**config.mk**
```make
export PLATFORM = ihp-sg13g2
export DESIGN_NAME = symmetrical_pwm_multi
export DESIGN_NICKNAME = d
export VERILOG_FILES = /design/src/rtl/pwm_pkg.sv /design/src/rtl/pwm_deadtime_channel.sv /design/src/rtl/symmetrical_pwm_multi.sv
export SDC_FILE = /design/constraint.sdc
export NUM_CORES = 1
export LEC_CHECK = 0
export ABC_AREA = 1
export BUFFER_PORTS_ARGS = -buffer_cell sg13g2_buf_1
export CAP_MARGIN = 20
export CORE_ASPECT_RATIO = 1.5
export CORE_MARGIN = 18
export CORE_UTILIZATION = 59
export CTS_BUF_LIST = sg13g2_buf_16
export CTS_CLUSTER_DIAMETER = 120
export CTS_CLUSTER_SIZE = 7
export DETAILED_ROUTE_END_ITERATION = 12
export PLACE_DENSITY = 0.87
export REMOVE_ABC_BUFFERS = 1
export SETUP_SLACK_MARGIN = 0.15
export SYNTH_ARGS = -nofsm -noshare
export SYNTH_HDL_FRONTEND = slang
export SYNTH_SLANG_ARGS = --single-unit
```
**constraint.sdc**
```tcl
create_clock -name clk_i -period 2.6 [get_ports clk_i]
set_input_delay 0.13 -clock clk_i [delete_from_list [all_inputs] [get_ports clk_i]]
set_output_delay 0.13 -clock clk_i [all_outputs]
set_load 0.05 [all_outputs]
```
**src/rtl/pwm_pkg.sv**
```systemverilog
// Shared definitions for the symmetrical PWM block.
// Override mode codes and default widths.
package pwm_pkg;

   localparam int PWM_WIDTH_DEF    = 16;
   localparam int PWM_DT_WIDTH_DEF = 8;

   typedef enum logic [1:0] {
      OVR_NORMAL = 2'b00,
      OVR_LO     = 2'b01,
      OVR_HI     = 2'b10,
      OVR_OFF    = 2'b11
   } ovr_e;

endpackage

```
**src/rtl/pwm_deadtime_channel.sv**
```systemverilog
// One bridge leg: shadowed compare, raw compare,
// dead-time insertion, override and enable gating.
module pwm_deadtime_channel
   import pwm_pkg::*;
#(
   parameter int WIDTH    = PWM_WIDTH_DEF,
   parameter int DT_WIDTH = PWM_DT_WIDTH_DEF
) (
   input  logic                clk_i,
   input  logic                rst_ni,
   input  logic [WIDTH-1:0]    counter_i,
   input  logic                valley_i,
   input  logic [WIDTH-1:0]    duty_i,
   input  logic                duty_we_i,
   input  logic [DT_WIDTH-1:0] deadtime_i,
   input  logic [1:0]          override_i,
   input  logic                en_i,
   output logic                hi_o,
   output logic                lo_o
);

   logic [WIDTH-1:0]    shadow_q;
   logic [WIDTH-1:0]    active_q;
   logic [WIDTH-1:0]    cmp_eff;
   logic                raw;
   logic                raw_q;
   logic [DT_WIDTH-1:0] stab_q;
   logic [DT_WIDTH-1:0] stab_d;
   logic                settled;
   logic                hi_d;
   logic                lo_d;
   logic                hi_q;
   logic                lo_q;

   // Compare select: a valley write bypasses the shadow.
   always_comb begin
      cmp_eff = active_q;
      if (valley_i) begin
         cmp_eff = duty_we_i ? duty_i : shadow_q;
      end
      raw = (counter_i < cmp_eff);
      stab_d = '0;
      if (raw == raw_q) begin
         stab_d = (&stab_q) ? stab_q
                            : stab_q + DT_WIDTH'(1);
      end
      settled = (stab_d >= deadtime_i);
   end

   // Dead-time result, then override on top of it.
   always_comb begin
      hi_d = 1'b0;
      lo_d = 1'b0;
      unique case (ovr_e'(override_i))
         OVR_NORMAL: begin
            hi_d = raw & settled;
            lo_d = ~raw & settled;
         end
         OVR_LO:  lo_d = 1'b1;
         OVR_HI:  hi_d = 1'b1;
         OVR_OFF: ;
      endcase
   end

   // Shadow, active compare, stability count, gated outputs.
   always_ff @(posedge clk_i or negedge rst_ni) begin
      if (!rst_ni) begin
         shadow_q <= '0;
         active_q <= '0;
         raw_q    <= 1'b0;
         stab_q   <= '0;
         hi_q     <= 1'b0;
         lo_q     <= 1'b0;
      end else begin
         if (duty_we_i) begin
            shadow_q <= duty_i;
         end
         if (valley_i) begin
            active_q <= cmp_eff;
         end
         raw_q  <= raw;
         stab_q <= stab_d;
         hi_q   <= en_i & hi_d;
         lo_q   <= en_i & lo_d;
      end
   end

   assign hi_o = hi_q;
   assign lo_o = lo_q;

endmodule

```
**src/rtl/symmetrical_pwm_multi.sv**
```systemverilog
// Multi-channel centre-aligned PWM: triangular carrier,
// period/dead-time reload at valley, trip/re-arm flag.
module symmetrical_pwm_multi
   import pwm_pkg::*;
#(
   parameter int CHANNELS = 4,
   parameter int WIDTH    = PWM_WIDTH_DEF,
   parameter int DT_WIDTH = PWM_DT_WIDTH_DEF
) (
   input  logic                      clk_i,
   input  logic                      rst_ni,
   input  logic                      enable_i,
   input  logic [WIDTH-1:0]          period_i,
   input  logic [CHANNELS*WIDTH-1:0] duty_i,
   input  logic [CHANNELS-1:0]       duty_we_i,
   input  logic [DT_WIDTH-1:0]       deadtime_i,
   input  logic [2*CHANNELS-1:0]     override_i,
   output logic [CHANNELS-1:0]       pwm_hi_o,
   output logic [CHANNELS-1:0]       pwm_lo_o,
   output logic [WIDTH-1:0]          counter_o,
   output logic                      valley_o,
   output logic                      peak_o
);

   logic [WIDTH-1:0]    counter_q;
   logic [WIDTH-1:0]    counter_d;
   logic                dir_up_q;
   logic                dir_up_d;
   logic [WIDTH-1:0]    period_q;
   logic [WIDTH-1:0]    period_d;
   logic [DT_WIDTH-1:0] dt_q;
   logic [DT_WIDTH-1:0] dt_d;
   logic                valley_q;
   logic                peak_q;
   logic                en_q;
   logic                en_d;

   // Carrier next state; reload happens in the valley cycle.
   always_comb begin
      counter_d = counter_q;
      dir_up_d  = dir_up_q;
      period_d  = period_q;
      dt_d      = dt_q;
      if (valley_q) begin
         period_d  = period_i;
         dt_d      = deadtime_i;
         dir_up_d  = 1'b1;
         counter_d = (period_i == '0) ? '0 : WIDTH'(1);
      end else if (dir_up_q && (counter_q < period_q)) begin
         counter_d = counter_q + WIDTH'(1);
      end else begin
         dir_up_d  = 1'b0;
         counter_d = counter_q - WIDTH'(1);
      end
      // Trip wins over a coincident valley re-arm.
      en_d = enable_i & (en_q | valley_q);
   end

   // Carrier, flags and enabled state registers.
   always_ff @(posedge clk_i or negedge rst_ni) begin
      if (!rst_ni) begin
         counter_q <= '0;
         dir_up_q  <= 1'b1;
         period_q  <= '0;
         dt_q      <= '0;
         valley_q  <= 1'b1;
         peak_q    <= 1'b1;
         en_q      <= 1'b0;
      end else begin
         counter_q <= counter_d;
         dir_up_q  <= dir_up_d;
         period_q  <= period_d;
         dt_q      <= dt_d;
         valley_q  <= (counter_d == '0);
         peak_q    <= (counter_d == period_d);
         en_q      <= en_d;
      end
   end

   for (genvar k = 0; k < CHANNELS; k++) begin : g_ch
      pwm_deadtime_channel #(
         .WIDTH    (WIDTH),
         .DT_WIDTH (DT_WIDTH)
      ) u_ch (
         .clk_i      (clk_i),
         .rst_ni     (rst_ni),
         .counter_i  (counter_q),
         .valley_i   (valley_q),
         .duty_i     (duty_i[k*WIDTH +: WIDTH]),
         .duty_we_i  (duty_we_i[k]),
         .deadtime_i (dt_q),
         .override_i (override_i[2*k +: 2]),
         .en_i       (en_d),
         .hi_o       (pwm_hi_o[k]),
         .lo_o       (pwm_lo_o[k])
      );
   end

   assign counter_o = counter_q;
   assign valley_o  = valley_q;
   assign peak_o    = peak_q;

endmodule
```
==> Yosys cells after proc, flatten, opt, wreduce, memory -nomap -nowiden <==
Index checks and enable logic that the tools add are counted.
{ "word_totals": {"output_inout_bits": 26, "input_bits": 103, "register_bits": 216} }
{ "classes": {"magnitude_cmp": 9, "addsub": 6, "reduce_logical": 11, "bitwise": 22, "n_eq_ne": 14, "n_mux": 30} }
{ "op_table": {"columns": ["operator", "count"], "rows": [
  ["$mux W16", 11],
  ["$lt A16 B16 Y1", 5],
  ["$mux W8", 8],
  ["$add A8 B1 Y8 const B", 4],
  ["$ge A8 B8 Y1", 4],
  ["$logic_not A16 Y1", 2],
  ["$reduce_and A8 Y1", 4],
  ["$and A1 B1 Y1", 17],
  ["$add A16 B1 Y16 const B", 1],
  ["$eq A16 B16 Y1", 1],
  ["$pmux W1 S2", 8],
  ["$sub A16 B1 Y16 const B", 1],
  ["$eq A2 B1 Y1 const B", 4],
  ["$eq A2 B2 Y1 const B", 4],
  ["$logic_not A2 Y1", 4],
  ["$eq A1 B1 Y1", 4],
  ["$not A1 Y1", 4],
  ["$mux W1", 3],
  ["$ne A2 B2 Y1 const B", 1],
  ["$logic_and A1 B1 Y1", 1],
  ["$or A1 B1 Y1", 1]
]} }

==> Logic depth before layout (Yosys ltp) <==
{ "depth": {"depth_word": 9, "depth_mapped": 36, "ltp_nobuf": 34} }

==> Modules after synthesis <==
From an unflattened synthesis, not the netlist that was laid out.
{ "hier_totals": {"hier_cells": 1464, "area_unflattened_um2": 22027.4} }
{ "modules_own_cells": {"columns": ["module", "area_each_um2", "cells_per_inst", "seq_area_each_um2", "instances"], "rows": [
  ["pwm_deadtime_channel", 4250.9, 273, 2106.5, 4],
  ["symmetrical_pwm_multi", 5023.9, 372, 2155.5, 1]
]} }

==> Least setup slack after synthesis <==
No wires, ideal clock.
{ "synth_timing": {"path_kind": "flip-flop to flip-flop", "start": "register counter_q[3], in the netlist counter_o[3]", "end": "register peak_q, in the netlist peak_o", "stages_incl_launch_ff": 32, "n_path_buf": 3, "slack_ns": 0.123, "arrival_ns": 2.357, "t_required_ns": 2.479, "cell_sequence": "dfrbpq_1 > buf_16 > inv_8 > nand2_2 > nor2b_2 > nand2_2 > nand2_2 > nand2_2 > nand2_2 > nand2_2 > nand2_2 > nand2_2 > nand2_2 > nand2_2 > nand2_2 > buf_8 > inv_8 > buf_8 > nand2_1 > nand4_1 > nand2_2 > nand3_1 > nand2_2 > nand3_1 > nand2_2 > nand3_1 > nand2_2 > nand4_1 > nand3_1 > nand3_1 > xnor2_1 > nand2_2"} }
{ "synth_between": {"elab_chain_cells": 5, "elab_cells_between_ends": 7, "cone_classes": "add/sub: 2; order compare: 1; eq/ne: 1; mux: 2; reduce/logical: 1"} }
{ "synth_rtl": {"columns": ["element", "line_no", "rtl"], "rows": [
  ["start, declared", "symmetrical_pwm_multi.sv:25", "logic [WIDTH-1:0] counter_q;"],
  ["start signal, assigned", "symmetrical_pwm_multi.sv:70", "counter_q <= counter_d;"],
  ["$lt A16 B16 Y1", "symmetrical_pwm_multi.sv:49", "end else if (dir_up_q && (counter_q < period_q)) begin"],
  ["$logic_and A1 B1 Y1", "symmetrical_pwm_multi.sv:49", null],
  ["$mux W16 *", "symmetrical_pwm_multi.sv:49", null],
  ["$mux W16 *", "symmetrical_pwm_multi.sv:44", "if (valley_q) begin"],
  ["$eq A16 B16 Y1 *", "symmetrical_pwm_multi.sv:75", "peak_q <= (counter_d == period_d);"],
  ["end signal, assigned", "symmetrical_pwm_multi.sv:75", null],
  ["end, declared", "symmetrical_pwm_multi.sv:34", "logic peak_q;"]
]} }
Mark *: on every way between the ends. The rest lies on a longest branch, timed or not.
A chain may end at the register's enable or synchronous reset.

==> Worst setup path in the final report <==
{ "layout_timing": {"start": "register period_q[11]", "end": "register valley_q, in the netlist valley_o"} }
{ "layout_between": {"elab_chain_cells": 5} }
{ "layout_rtl": {"columns": ["element", "line_no", "rtl"], "rows": [
  ["start, declared", "symmetrical_pwm_multi.sv:29", "logic [WIDTH-1:0] period_q;"],
  ["start signal, assigned", "symmetrical_pwm_multi.sv:72", "period_q <= period_d;"],
  ["$lt A16 B16 Y1", "symmetrical_pwm_multi.sv:49", null],
  ["$logic_and A1 B1 Y1", "symmetrical_pwm_multi.sv:49", null],
  ["$mux W16", "symmetrical_pwm_multi.sv:49", null],
  ["$mux W16", "symmetrical_pwm_multi.sv:44", null],
  ["$logic_not A16 Y1", "symmetrical_pwm_multi.sv:74", "valley_q <= (counter_d == '0);"],
  ["end signal, assigned", "symmetrical_pwm_multi.sv:74", null],
  ["end, declared", "symmetrical_pwm_multi.sv:33", "logic valley_q;"]
]} }
No other way between the ends.

==> impl_metrics.json <==
{
  "fillers": 1524,
  "die-area_um2": 51700,
  "grt_pass1_wl_mm": 67.5,
  "syn_inst": 1423,
  "timing.final.crit_period_ns": 2.63,
  "drv_fanout": 0,
  "drive_above_1_share_pct": 15.0,
  "fin_crit_sh_pct": 101,
  "seqCellArea_um2": 10600,
  "place_congestion": 0.510,
  "final_cells": 1713,
  "r2r_slack_ns": -0.03,
  "cp_max_fo": 5,
  "maxSlewHeadroom_pct": 87.9,
  "dr.pass1.iters": 4,
  "placedCellCount": 1622,
  "ys_seq_area_share_pct": 49.3,
  "ys_seq_elements": 216,
  "violations": "negative setup slack",
  "power_density_nw_per_um2": 464,
  "grtUsagemetal4_pct": 0.796,
  "cp.required_ns": 2.73,
  "rr_worst_depth": 25,
  "rr_startpoint": "period_q[11]$_DFF_PN0_",
  "track_usage_pct": 11.2,
  "hpwl_mm": 33.5,
  "viasPerCell": 6.18,
  "cts_buffers": 40,
  "coreArea_um2": 35900,
  "crit_path_end_kind": "flip-flop",
  "cp.arrival_ns": 2.76,
  "die_x_um": 192,
  "critPathMaxStageDelay_ns": 0.18,
  "startpoint": "period_q[11]$_DFF_PN0_",
  "status": "finished with violations",
  "slowest_stage": "dfrbpq_1",
  "htreeDepth": 3,
  "rows": 61,
  "start_kind": "flip-flop",
  "setup_ws_ns": -0.0295,
  "routedWlPerCell_um": 26.3,
  "fmax_ghz": 0.380,
  "dp_worst_setup_slack_ns": -0.00169,
  "netlist_area_um2": 21500,
  "rr_endpoint": "valley_o$_DFF_PN1_",
  "final_cell_mix": "buf_1, dfrbpq_1, inv_1",
  "area_growth_pct": 18.2,
  "post-route-drc-count": 0,
  "tapCellCount": 0,
  "static-leakage-power_uw": 0.864,
  "tightest_slew_ns": 0.303,
  "hold_violations": 0,
  "final_max_slew_viol_count": 0,
  "drtIter0Drc": 833,
  "path_common_cell": "nand2_2",
  "report.final.setup_viol": 1,
  "clkTransAtPathRegs_ns": 0.02,
  "diodes": 0,
  "critPathKind": "flip-flop to flip-flop",
  "drt_wl_total_mm": 45.0,
  "synth_top_area_share_pct": 49.3,
  "cap_violations": 0,
  "ys_warn_count": 1,
  "synthTopCellsByArea": "dfrbpq_1, nand2_1, mux2_1",
  "grt_pass1_vias": 10100,
  "rsz0062_at_grt": "true",
  "yosysTopAreaCell": "dfrbpq_1",
  "mostFrequentLayoutCell": "buf_1",
  "grt_use_metal3_pct": 14.6,
  "cts_tree": "done",
  "grt_max_degree": 9,
  "peakVddDrop_mv": 12.9,
  "grt_overflow": 0,
  "initial_core_util_pct": 59.9,
  "final_nets": 1816,
  "portBuffers": 128,
  "synth_cell_types": 34,
  "grt_busiest_layer": "Metal2",
  "hold_start": "deadtime_i[4]",
  "ios": 129,
  "clockBufferDepth": 3,
  "postRouteAntennaNets": 0,
  "skew_ns": 0.00723,
  "root_buffer": "buf_16",
  "endpoint": "valley_o$_DFF_PN1_",
  "holdCritPathClass": "input pin to flip-flop",
  "clock_latency_ns": 0.25,
  "grt.metal2_usage_pct": 31.0,
  "num_vias": 10600,
  "multi_input_area_um2": 9070,
  "syn_area_per_cell_um2": 15.1,
  "synthFlopType": "dfrbpq_1",
  "antenna_found_initial": 0,
  "die_y_um": 270,
  "clock_sinks": 216
}
## per-layer routing
layer   routed length (um)  share of wire [%]
Metal4                4210                9.4
Metal5                   0                  0
Metal3               16400                 36
Metal2               24400                 54
## final cells by class
type | count | share of cell area [%]
inverter | 225 | 5.22
clock inverter | 1 | 0.0214
clock buffer | 41 | 7.33
multi-input combinational | 924 | 35.7
timing repair buffer | 306 | 9.95
sequential | 216 | 41.7
## critical path, delay by kind of cell, from the launching register on
kind                   cells  cell delay, ns
and+or+nand+nor           17            1.79
buffers and inverters      7            0.46
DFF                        1            0.18
AOI/OAI and AO/OA          1            0.10
## registers in the layout, summed over array words and instances (netlist names), 4 cells and up
name / cells
counter_o: 16
dt_q: 8
g_ch.u_ch.active_q: 64
g_ch.u_ch.hi_o: 4
g_ch.u_ch.lo_o: 4
g_ch.u_ch.raw_q: 4
g_ch.u_ch.shadow_q: 64
g_ch.u_ch.stab_q: 32
period_q: 16
## where the power goes
part | total [uW] | switching [uW] | internal (uW)
sequential | 5220 | 229 | 5000
combinational | 3220 | 2060 | 1160
clock | 3340 | 1050 | 2290
total | 11800 | 3340 | 8450
## synth_stat cells (10+ instances only)
cell	count
xnor2_1	26
nor2_1	169
buf_2	11
inv_2	11
buf_1	15
nand2_2	29
inv_1	207
o21ai_1	71
mux2_1	68
buf_8	20
nor2b_1	12
nand2_1	243
nand2b_1	97
nand3_1	46
a22oi_1	34
a21oi_1	55
buf_4	10
dfrbpq_1	216
nor3_1	21
## cells by family after synthesis
| family | after synthesis | synth area share [%] |
|---|---|---|
| DFF | 216 | 49.3 |
| muxes | 68 | 5.74 |
| AOI/OAI and AO/OA | 165 | 7.34 |
| buffers and inverters | 283 | 10.3 |
| and+or+nand+nor | 663 | 25.4 |
| xor gates and xnor gates | 28 | 1.89 |
## stage by stage
| stage | setup TNS [ns] | hold WS, ns | total power, uW | area [um^2] | utilization, % |
|---|---|---|---|---|---|
| after floorplan | -10.84 | 0.224 | 7070 | 20600 | - |
| after global placement | 0 | 0.292 | 7830 | 22500 | 62.7 |
| after detailed placement | -0.00169 | 0.295 | 7930 | 22500 | 62.7 |
| after CTS | 0 | 0.0228 | 11300 | 24500 | 68.3 |
| after global routing | -0.978 | 0.0181 | 12200 | 25400 | 70.8 |
| final | -0.0295 | 0.0527 | 11800 | 25400 | 70.8 |
## what timing repair did
item / CTS / global route
hold buffers: 0 / 0
gates resized for setup: 17 / 137
setup buffers: 11 / 38
endpoints found under the setup margin: 11 / 13
pin swaps: 11 / 59
## worst min path at each step
stage	endpoint	slack, ns	cells past startpoint
after CTS	dt_q[4]$_DFFE_PN0P_	0.02	3
after floorplan	g_ch[1].u_ch.shadow_q[2]$_DFF_PN0_	0.22	1
final	dt_q[4]$_DFFE_PN0P_	0.05	3
after global placement	g_ch[1].u_ch.shadow_q[2]$_DFF_PN0_	0.29	2
after detailed placement	g_ch[0].u_ch.shadow_q[2]$_DFF_PN0_	0.29	2
after global routing	dt_q[4]$_DFFE_PN0P_	0.02	3
Note: power is estimated with default switching activity, not from simulation.
